## config.mk

```make
export PLATFORM = ihp-sg13g2
export DESIGN_NAME = wb_queue_flat
export DESIGN_NICKNAME = d
export VERILOG_FILES = /design/src/rtl/wb_queue_if.sv /design/src/rtl/wb_queue.sv /design/src/flat_wrapper.sv
export SDC_FILE = /design/constraint.sdc
export NUM_CORES = 1
export LEC_CHECK = 0
export BUFFER_PORTS_ARGS = -buffer_cell sg13g2_buf_2
export CAP_MARGIN = 20
export CORE_MARGIN = 24
export CORE_UTILIZATION = 60
export CTS_CLUSTER_DIAMETER = 80
export DETAILED_ROUTE_END_ITERATION = 10
export PLACE_DENSITY_LB_ADDON = 0.05
export REMOVE_ABC_BUFFERS = 1
export SYNTH_ARGS = -nofsm -noshare
export SYNTH_HDL_FRONTEND = slang
export SYNTH_SLANG_ARGS = --single-unit
```

## constraint.sdc

```tcl
create_clock -name clk -period 2.5 [get_ports clk]
set_input_delay 0.375 -clock clk [delete_from_list [all_inputs] [get_ports clk]]
set_output_delay 0.375 -clock clk [all_outputs]
set_load 0.01 [all_outputs]
```

## src/rtl/wb_queue_if.sv

```systemverilog
// Writeback queue bus bundle.
// Groups the ALU/LSU result handshakes, the register-file write port, the decode
// forwarding lookups and the occupancy status into one interface.
//   slave  : the queue itself (consumes results, drives RF write and forwarding)
//   master : the environment (execute/memory stages, decode, register file)
// Handshake rule for both result channels: a result transfers on a rising clock
// edge where valid && ready; ready may depend combinationally on alu_valid (LSU
// side only) but valid never depends on ready.
interface wb_queue_if #(
    parameter int XLEN  = 32,
    parameter int DEPTH = 4
);
    localparam int CW = $clog2(DEPTH + 1);

    logic            alu_valid;
    logic [4:0]      alu_rd;
    logic [XLEN-1:0] alu_data;
    logic            alu_ready;
    logic            lsu_valid;
    logic [4:0]      lsu_rd;
    logic [XLEN-1:0] lsu_data;
    logic            lsu_ready;
    logic            rf_we;
    logic [4:0]      rf_wr_addr;
    logic [XLEN-1:0] rf_wr_data;
    logic [4:0]      rs1_addr;
    logic [4:0]      rs2_addr;
    logic            fwd1_hit;
    logic [XLEN-1:0] fwd1_data;
    logic            fwd2_hit;
    logic [XLEN-1:0] fwd2_data;
    logic [CW-1:0]   count;
    logic            empty;

    modport slave (
        input  alu_valid, alu_rd, alu_data, lsu_valid, lsu_rd, lsu_data,
               rs1_addr, rs2_addr,
        output alu_ready, lsu_ready, rf_we, rf_wr_addr, rf_wr_data,
               fwd1_hit, fwd1_data, fwd2_hit, fwd2_data, count, empty
    );

    modport master (
        output alu_valid, alu_rd, alu_data, lsu_valid, lsu_rd, lsu_data,
               rs1_addr, rs2_addr,
        input  alu_ready, lsu_ready, rf_we, rf_wr_addr, rf_wr_data,
               fwd1_hit, fwd1_data, fwd2_hit, fwd2_data, count, empty
    );
endinterface

```

## src/rtl/wb_queue.sv

```systemverilog
// Writeback queue: in-order buffer between the ALU/LSU result paths and the
// single write port of the integer register file.
// Ports:
//   clk    : clock, all state updates on the rising edge
//   rst_n  : asynchronous active-low reset, discards every queued entry
//   bus    : wb_queue_if.slave -- ALU/LSU result handshakes (up to two
//            enqueues per cycle, ALU older), RF write port drained one entry per
//            cycle from the head, rs1/rs2 forwarding of the youngest queued value,
//            and count/empty status.
module wb_queue #(
    parameter int DEPTH = 4,
    parameter int XLEN  = 32
) (
    input  logic       clk,
    input  logic       rst_n,
    wb_queue_if.slave  bus
);
    localparam int CW = $clog2(DEPTH + 1);
    localparam int PW = $clog2(DEPTH);

    logic [4:0]      rd_q   [DEPTH];
    logic [4:0]      rd_d   [DEPTH];
    logic [XLEN-1:0] data_q [DEPTH];
    logic [XLEN-1:0] data_d [DEPTH];
    logic [PW-1:0]   rd_ptr_q, rd_ptr_d;
    logic [PW-1:0]   wr_ptr_q, wr_ptr_d;
    logic [CW-1:0]   count_q, count_d;

    logic [CW-1:0]   free;
    logic            alu_push;
    logic            lsu_push;
    logic            pop;
    logic [PW-1:0]   wr_idx;
    logic [PW-1:0]   fwd_idx;

    // Free space comes from registered occupancy only, so a pop this cycle does
    // not make room for this cycle's enqueues. The rst_n term keeps both readies
    // low for the whole reset interval, not just after the first edge.
    always_comb begin
        free          = CW'(DEPTH) - count_q;
        bus.alu_ready = rst_n && (free >= CW'(1));
        bus.lsu_ready = rst_n && ((free >= CW'(2)) ||
                                  ((free >= CW'(1)) && !bus.alu_valid));
    end

    // Handshakes to x0 complete but leave the queue untouched.
    always_comb begin
        alu_push = bus.alu_valid && bus.alu_ready && (bus.alu_rd != 5'd0);
        lsu_push = bus.lsu_valid && bus.lsu_ready && (bus.lsu_rd != 5'd0);
        pop      = (count_q != '0);
    end

    // Pushes only ever target slots that were free at the start of the cycle, so
    // they can never collide with the head slot being popped.
    always_comb begin
        rd_d   = rd_q;
        data_d = data_q;
        wr_idx = wr_ptr_q;
        if (alu_push) begin
            rd_d[wr_idx]   = bus.alu_rd;
            data_d[wr_idx] = bus.alu_data;
            wr_idx         = wr_idx + PW'(1);
        end
        if (lsu_push) begin
            rd_d[wr_idx]   = bus.lsu_rd;
            data_d[wr_idx] = bus.lsu_data;
            wr_idx         = wr_idx + PW'(1);
        end
        wr_ptr_d = wr_idx;
        rd_ptr_d = rd_ptr_q + PW'(pop);
        count_d  = count_q + CW'(alu_push) + CW'(lsu_push) - CW'(pop);
    end

    always_ff @(posedge clk or negedge rst_n) begin
        if (!rst_n) begin
            for (int i = 0; i < DEPTH; i++) begin
                rd_q[i]   <= '0;
                data_q[i] <= '0;
            end
            rd_ptr_q <= '0;
            wr_ptr_q <= '0;
            count_q  <= '0;
        end else begin
            rd_q     <= rd_d;
            data_q   <= data_d;
            rd_ptr_q <= rd_ptr_d;
            wr_ptr_q <= wr_ptr_d;
            count_q  <= count_d;
        end
    end

    // Drain: the head is presented every non-empty cycle and popped on the same
    // edge the register file captures it.
    always_comb begin
        bus.count      = count_q;
        bus.empty      = (count_q == '0);
        bus.rf_we      = !bus.empty;
        bus.rf_wr_addr = bus.empty ? 5'd0 : rd_q[rd_ptr_q];
        bus.rf_wr_data = bus.empty ? '0   : data_q[rd_ptr_q];
    end

    // Forwarding walks the live entries from oldest to youngest; a later match
    // overrides an earlier one, so the youngest value wins. The head being
    // written this cycle is still live and still forwards.
    always_comb begin
        bus.fwd1_hit  = 1'b0;
        bus.fwd1_data = '0;
        bus.fwd2_hit  = 1'b0;
        bus.fwd2_data = '0;
        fwd_idx       = rd_ptr_q;
        for (int k = 0; k < DEPTH; k++) begin
            fwd_idx = rd_ptr_q + PW'(k);
            if (CW'(k) < count_q) begin
                if ((bus.rs1_addr != 5'd0) && (rd_q[fwd_idx] == bus.rs1_addr)) begin
                    bus.fwd1_hit  = 1'b1;
                    bus.fwd1_data = data_q[fwd_idx];
                end
                if ((bus.rs2_addr != 5'd0) && (rd_q[fwd_idx] == bus.rs2_addr)) begin
                    bus.fwd2_hit  = 1'b1;
                    bus.fwd2_data = data_q[fwd_idx];
                end
            end
        end
    end
endmodule
```

## src/flat_wrapper.sv

```systemverilog
// flat-port wrapper written by rule: the top's interface ports become plain ports
module wb_queue_flat 
#(
    parameter int DEPTH = 4,
    parameter int XLEN  = 32
)
  (clk, rst_n, bus_alu_valid, bus_alu_rd, bus_alu_data, bus_lsu_valid, bus_lsu_rd, bus_lsu_data, bus_rs1_addr, bus_rs2_addr, bus_alu_ready, bus_lsu_ready, bus_rf_we, bus_rf_wr_addr, bus_rf_wr_data, bus_fwd1_hit, bus_fwd1_data, bus_fwd2_hit, bus_fwd2_data, bus_count, bus_empty);
  wb_queue_if #(.XLEN(XLEN), .DEPTH(DEPTH)) bus_i ();
  input  logic clk;
  input  logic rst_n;
  input wire logic [$bits(bus_i.alu_valid)-1:0] bus_alu_valid;
  input wire logic [$bits(bus_i.alu_rd)-1:0] bus_alu_rd;
  input wire logic [$bits(bus_i.alu_data)-1:0] bus_alu_data;
  input wire logic [$bits(bus_i.lsu_valid)-1:0] bus_lsu_valid;
  input wire logic [$bits(bus_i.lsu_rd)-1:0] bus_lsu_rd;
  input wire logic [$bits(bus_i.lsu_data)-1:0] bus_lsu_data;
  input wire logic [$bits(bus_i.rs1_addr)-1:0] bus_rs1_addr;
  input wire logic [$bits(bus_i.rs2_addr)-1:0] bus_rs2_addr;
  output wire logic [$bits(bus_i.alu_ready)-1:0] bus_alu_ready;
  output wire logic [$bits(bus_i.lsu_ready)-1:0] bus_lsu_ready;
  output wire logic [$bits(bus_i.rf_we)-1:0] bus_rf_we;
  output wire logic [$bits(bus_i.rf_wr_addr)-1:0] bus_rf_wr_addr;
  output wire logic [$bits(bus_i.rf_wr_data)-1:0] bus_rf_wr_data;
  output wire logic [$bits(bus_i.fwd1_hit)-1:0] bus_fwd1_hit;
  output wire logic [$bits(bus_i.fwd1_data)-1:0] bus_fwd1_data;
  output wire logic [$bits(bus_i.fwd2_hit)-1:0] bus_fwd2_hit;
  output wire logic [$bits(bus_i.fwd2_data)-1:0] bus_fwd2_data;
  output wire logic [$bits(bus_i.count)-1:0] bus_count;
  output wire logic [$bits(bus_i.empty)-1:0] bus_empty;
  assign bus_i.alu_valid = bus_alu_valid;
  assign bus_i.alu_rd = bus_alu_rd;
  assign bus_i.alu_data = bus_alu_data;
  assign bus_i.lsu_valid = bus_lsu_valid;
  assign bus_i.lsu_rd = bus_lsu_rd;
  assign bus_i.lsu_data = bus_lsu_data;
  assign bus_i.rs1_addr = bus_rs1_addr;
  assign bus_i.rs2_addr = bus_rs2_addr;
  assign bus_alu_ready = bus_i.alu_ready;
  assign bus_lsu_ready = bus_i.lsu_ready;
  assign bus_rf_we = bus_i.rf_we;
  assign bus_rf_wr_addr = bus_i.rf_wr_addr;
  assign bus_rf_wr_data = bus_i.rf_wr_data;
  assign bus_fwd1_hit = bus_i.fwd1_hit;
  assign bus_fwd1_data = bus_i.fwd1_data;
  assign bus_fwd2_hit = bus_i.fwd2_hit;
  assign bus_fwd2_data = bus_i.fwd2_data;
  assign bus_count = bus_i.count;
  assign bus_empty = bus_i.empty;
  wb_queue #(.DEPTH(DEPTH), .XLEN(XLEN)) u_core (.clk(clk), .rst_n(rst_n), .bus(bus_i));
endmodule
```

# Word-level counts from Yosys, hierarchy flattened
# Cells that the tools add are included.
[word_totals] in_bits=88 ff_bits=155 output_inout_bits=110 word_cells=151
[classes] n_eq_ne=8 order_cmp=14 n_mux=76 reduce_logical=26 n_bitwise=6 addsub=10
[op_table] op="two-way mux 32 bit" n=27
[op_table] op="binary-select mux 32 bit (select 2 bit)" n=4
[op_table] op="bitwise mux 128 bit" n=2
[op_table] op="two-way mux 128 bit" n=2
[op_table] op="demux 32 bit (select 2 bit)" n=2
[op_table] op="two-way mux 5 bit" n=11
[op_table] op="binary-select mux 5 bit (select 2 bit)" n=4
[op_table] op="bitwise mux 20 bit" n=2
[op_table] op="equality test 5 bit" n=8
[op_table] op="two-way mux 20 bit" n=2
[op_table] op="demux 5 bit (select 2 bit)" n=2
[op_table] op="nonzero test 5 bit" n=4
[op_table] op="greater-or-equal comparator 3 bit (second input constant)" n=6
[op_table] op="inverter 2 -> 3 bit" n=6
[op_table] op="logical AND 1 bit" n=17
[op_table] op="two-way mux 1 bit" n=16
[op_table] op="adder 2 x 1 -> 2 bit (second input constant)" n=3
[op_table] op="adder 3 x 1 -> 3 bit" n=2
[op_table] op="less-than comparator 1 x 3 -> 1 bit (first input constant)" n=2
[op_table] op="less-than comparator 2 x 3 -> 1 bit (first input constant)" n=2
[op_table] op="less-than comparator 3 x 1 -> 1 bit (second input constant)" n=2
[op_table] op="adder 2 bit (second input constant)" n=2
[op_table] op="two-way mux 2 bit" n=2
[op_table] op="greater-or-equal comparator 3 x 1 -> 1 bit (second input constant)" n=1
[op_table] op="8 further kinds" n=9

# Logic depth before layout (Yosys ltp)
[logic_depth] word_depth=14 depth_mapped=13 depth_no_buf=8

# Least setup slack after synthesis
# No wires, ideal clock.
[synth_path] path_kind="register to output" startpoint="register u_core.rd_ptr_q[1]" endpoint="output bus_fwd2_data[1]" path_stages_with_launch=11 n_path_buf=4 setup_slack_ps=528 arrival_ps=1597 t_required_ps=2125 cell_sequence="dfrbpq_1 > buf_16 > buf_8 > mux4_1 > xnor2_1 > nand4_1 > nor4_2 > buf_8 > dlygate4sd1_1 > a22oi_1 > a221oi_1"
[synth_between] elab_chain_len=14 elab_cells_between_ends=47 classes_between="add/sub: 3; eq/ne: 4; mux: 32; bitwise: 4; reduce/logical: 4"
[synth_rtl] item="start: declaration" line="wb_queue.sv:25" text="logic [PW-1:0] rd_ptr_q, rd_ptr_d;"
[synth_rtl] item="start signal: assignment" line="wb_queue.sv:86" text="rd_ptr_q <= rd_ptr_d;"
[synth_rtl] item="branches (longest 13 deep; another with adder 2 x 1 -> 2 bit)"
[synth_rtl] item="two-way mux 32 bit (*)" line="wb_queue.sv:113" text="if (CW'(k) < count_q) begin"
[synth_rtl] item="end: declaration" line="flat_wrapper.sv:27" text="output wire logic [$bits(bus_i.fwd2_data)-1:0] bus_fwd2_data;"
# Every way passes the cells marked *. The select of a mux whose other input is x is not followed.

# Worst setup path in the final report
[layout_path] startpoint="register u_core.rd_ptr_q[0]" endpoint="output bus_fwd2_data[20]"
# The elaborated chain is that of the path after synthesis.

==> metrics.log <==
[metrics] Placer Congestion: 0.563
[metrics] proportion of layout cells with a drive suffix above 1: 21.3%
[metrics] Diodes inserted: 0
[metrics] boundary pin count: 198
[metrics] YS warnings: 1
[metrics] static leakage: 906 nW
[metrics] syn avg cell area: 14.8 um2
[metrics] least setup slack across all paths after layout: -73.1 ps
[metrics] All-Layer GR Usage: 13.5%
[metrics] Finished Layout Cells: 2009
[metrics] cell mode on critical path: sg13g2_nor2_2
[metrics] maximum clock skew at final layout: 6.71 ps
[metrics] number of nets in the finished design: 2094
[metrics] final wirelength: 65900 um
[metrics] post-DP HPWL: 51200 um
[metrics] area inside the core boundary: 39600 um2
[metrics] total power after layout: 16.5 mW
[metrics] post-layout util: 72.3%
[metrics] mapped cell area: 24400 um2
[metrics] global-route layer with the greatest usage: Metal2
[metrics] post-route minimum period: 2570 ps
[metrics] count of pins over their slew limit: 0
[metrics] number of max-capacitance violations reported: 0
[metrics] largest driver fanout on the critical path: 8
[metrics] maximum count of clock buffers along a single path: 3
[metrics] delay-heaviest family, CP: buffers and inverters
[metrics] Metal2 GRT Util: 32.8%
[metrics] final worst-path cycle share: 103%
[metrics] initial drt markers: 1190
[metrics] outcome: finished with violations
[metrics] number of global-route vias before repair: 13700
[metrics] number of optimization iterations in the first detailed-route pass: 5
[metrics] maximum cell stage delay along the critical path: 310 ps
[metrics] cell-by-cell listing of the critical path: buf_16 > mux4_1 > xor2_1 > nor2_2 > nand4_1 > buf_4 > nor2_2 > buf_8 > a22oi_1 > a221oi_1 > buf_2
[metrics] root buffer selected by CTS: sg13g2_buf_8
[metrics] via-per-instance ratio: 7.05
[metrics] die area: 62300 um2
[metrics] clock sink total: 155
[metrics] worst min-delay path class: primary input to register
[metrics] number of buffers inserted for hold repair after clock tree synthesis: 0
[metrics] antenna violations before repair: 0
[metrics] initial standard-cell utilization of the core: 61.5%
[metrics] unrepaired setup endpoints after global routing: yes
[metrics] global routing Metal4 resource utilization: 0.796%
[metrics] global-route Metal3 utilization: 21.6%
[metrics] Crit. End Element: output pin
[metrics] power density normalized to cell area: 577 nW/um2
[metrics] Congestion Overflow GR: 0
[metrics] Syn Inst Count: 1652
[metrics] dpl cells: 1916
[metrics] proportion of synthesized chip area in sequential cells: 31.1%
[metrics] critical path's slowest cell: sg13g2_a221oi_1
[metrics] pin slew with the least headroom to its limit: 660 ps
[metrics] Distinct cells, synth: 37
[metrics] routed length per placed instance: 32.8 um
[metrics] number of endpoints with negative hold slack in the final report: 0
[metrics] Clock Latency Late Sink: 370 ps
[metrics] number of CTS-inserted buffers: 49
[metrics] number of max-fanout violations in the final report: 1
[metrics] Synth-to-Final Area Change: 17.5%
[metrics] most common flop cell mapped by yosys: sg13g2_dfrbpq_1
[metrics] number of buffers and inverters on the critical path: 4
[metrics] Final setup violation count: 16
[metrics] CTS tree: done
[metrics] H-tree levels: 5
[metrics] antenna-violating nets left: 0
[metrics] number of filler instances in the final layout: 1829
[metrics] number of rows created at floorplan: 52
[metrics] Port-buffer cells: 197
[metrics] first-pass GRT wire length: 98800 um
[metrics] inserted tap cell count: 0
[metrics] WP data required: 2120 ps
[metrics] residual DRC count: 0
[metrics] Fmax: 389 MHz
[metrics] pin count of the biggest net entering global routing: 17
[metrics] die extent in y: 250 um
[metrics] Die Wd: 250 um
[metrics] classification of the worst setup path: register to output pin
[metrics] crit path launch type: register
[metrics] violations in the final reports: max-fanout violations, negative setup slack
[metrics] CTS clock-pin slew for the worst setup and hold paths: 30 ps
[metrics] worst vdd ir: 31800 uV
[metrics] worst max-slew margin expressed relative to the limit: 73.7%
[metrics] critical path arrival: 2200 ps
[metrics] via count of the routed design: 14200
[metrics] Seq cells post-synth: 155
## cell type report
cell class	instances	area (um2)	area share, %
Sequential cell	155	7600	26.5
Inverter	50	276	0.962
Multi-Input combinational cell	1245	14200	49.6
Timing Repair Buffer	505	5050	17.6
Clock inverter	5	27.2	0.0950
Clock buffer	49	1500	5.25
## path summary, 6_finish.rpt
path                                startpoint                 end  slack [ps]  cells past startpoint
max                         u_core.rd_ptr_q[0]   bus_fwd2_data[20]         -70                     11
max in group asynchronous                rst_n   u_core.data_q[37]         940                      6
min in group asynchronous                rst_n   u_core.data_q[32]         420                      2
min                            bus_alu_data[7]   u_core.data_q[71]         210                      3
max reg2reg                u_core.bus.count[1]  u_core.data_q[101]         200                     10
min reg2reg                  u_core.data_q[38]   u_core.data_q[38]         310                      2
## stage by stage
stage	TNS (ps)	cell area (um2)	setup slack, ps	hold WS (ps)
after global routing	-7120	28700	-200	173
after floorplan	-426310	21900	-3900	276
final	-381	28700	-73.1	208
after CTS	-36.4	28100	-21.8	189
after detailed placement	0	26000	78.4	299
after global placement	0	26000	161	288
## power breakdown
| group | internal (mW) | switching, mW | total (mW) |
|---|---|---|---|
| combinational | 3.98 | 4.01 | 7.99 |
| sequential | 4.89 | 0.824 | 5.72 |
| clock | 1.90 | 0.907 | 2.81 |
## registers in the layout, summed over array words and instances, names as in the netlist
| register | cells |
|---|---|
| u_core.bus.count | 3 |
| u_core.data_q | 128 |
| u_core.rd_ptr_q | 2 |
| u_core.rd_q | 20 |
| u_core.wr_ptr_q | 2 |
## repair_timing
action / in CTS / in global routing
setup buffers: 20 / 21
gates resized for setup: 85 / 70
endpoints found under the setup margin: 68 / 65
pin swaps: 27 / 45
hold endpoints to repair: 0 / 0
## metal layers
layer | vias to the layer above | wire length, um
Metal1 | 6805 | -
Metal2 | 6668 | 32000
Metal3 | 683 | 29600
Metal4 | 17 | 4190
Metal5 | - | 242
## tightest hold or removal path, delay by kind of cell
kind | cells | cell delay [ps]
AOI/OAI and AO/OA | 1 | 60
buffers and inverters | 2 | 110
## kinds of logic (layout without fill, tap and decap cells)
family          after synthesis  after routing  share of synthesized area (%)
buf+inv                     252            609                           11.3
simple gates                596            596                           20.1
xor+xnor                     45             45                           2.68
compound gates              468            468                           20.2
mux                         136            136                           14.6
flops                       155            155                           31.1
## synthesized netlist by cell type (13+ instances only)
cell type	count	area (um2)
sg13g2_nand3_1	36	327
sg13g2_nand2_1	186	1350
sg13g2_dfrbpq_1	155	7590
sg13g2_a21oi_1	70	635
sg13g2_mux4_1	53	2020
sg13g2_nor2_2	14	152
sg13g2_xor2_1	13	189
sg13g2_o21ai_1	152	1380
sg13g2_buf_2	80	726
sg13g2_a22oi_1	178	1930
sg13g2_xnor2_1	32	464
sg13g2_mux2_2	15	299
sg13g2_buf_4	16	232
sg13g2_nor3_1	45	408
sg13g2_nor2b_1	37	336
sg13g2_inv_1	48	261
sg13g2_or2_1	32	290
sg13g2_nor2_1	155	1120
sg13g2_buf_8	22	519
sg13g2_a221oi_1	66	958
sg13g2_buf_1	72	523
sg13g2_mux2_1	68	1230
sg13g2_nand2b_1	67	608
## cells in the final DEF (no fill, tap or decap), drive strengths merged
cell type  count
buf          554
nand2        187
a22oi        178
nor2         169
dfrbpq       155
o21ai        152
mux2          83
a21oi         70
nand2b        68
a221oi        66
inv           55
mux4          53
nor3          45
nor2b         37
nand3         36
xnor2         32
or2           32
xor2          13
nand4          8
and2           5
nor4           5
a21o           2
and4           2
or3            1
and3           1
Power figures use the tool's default switching activity.
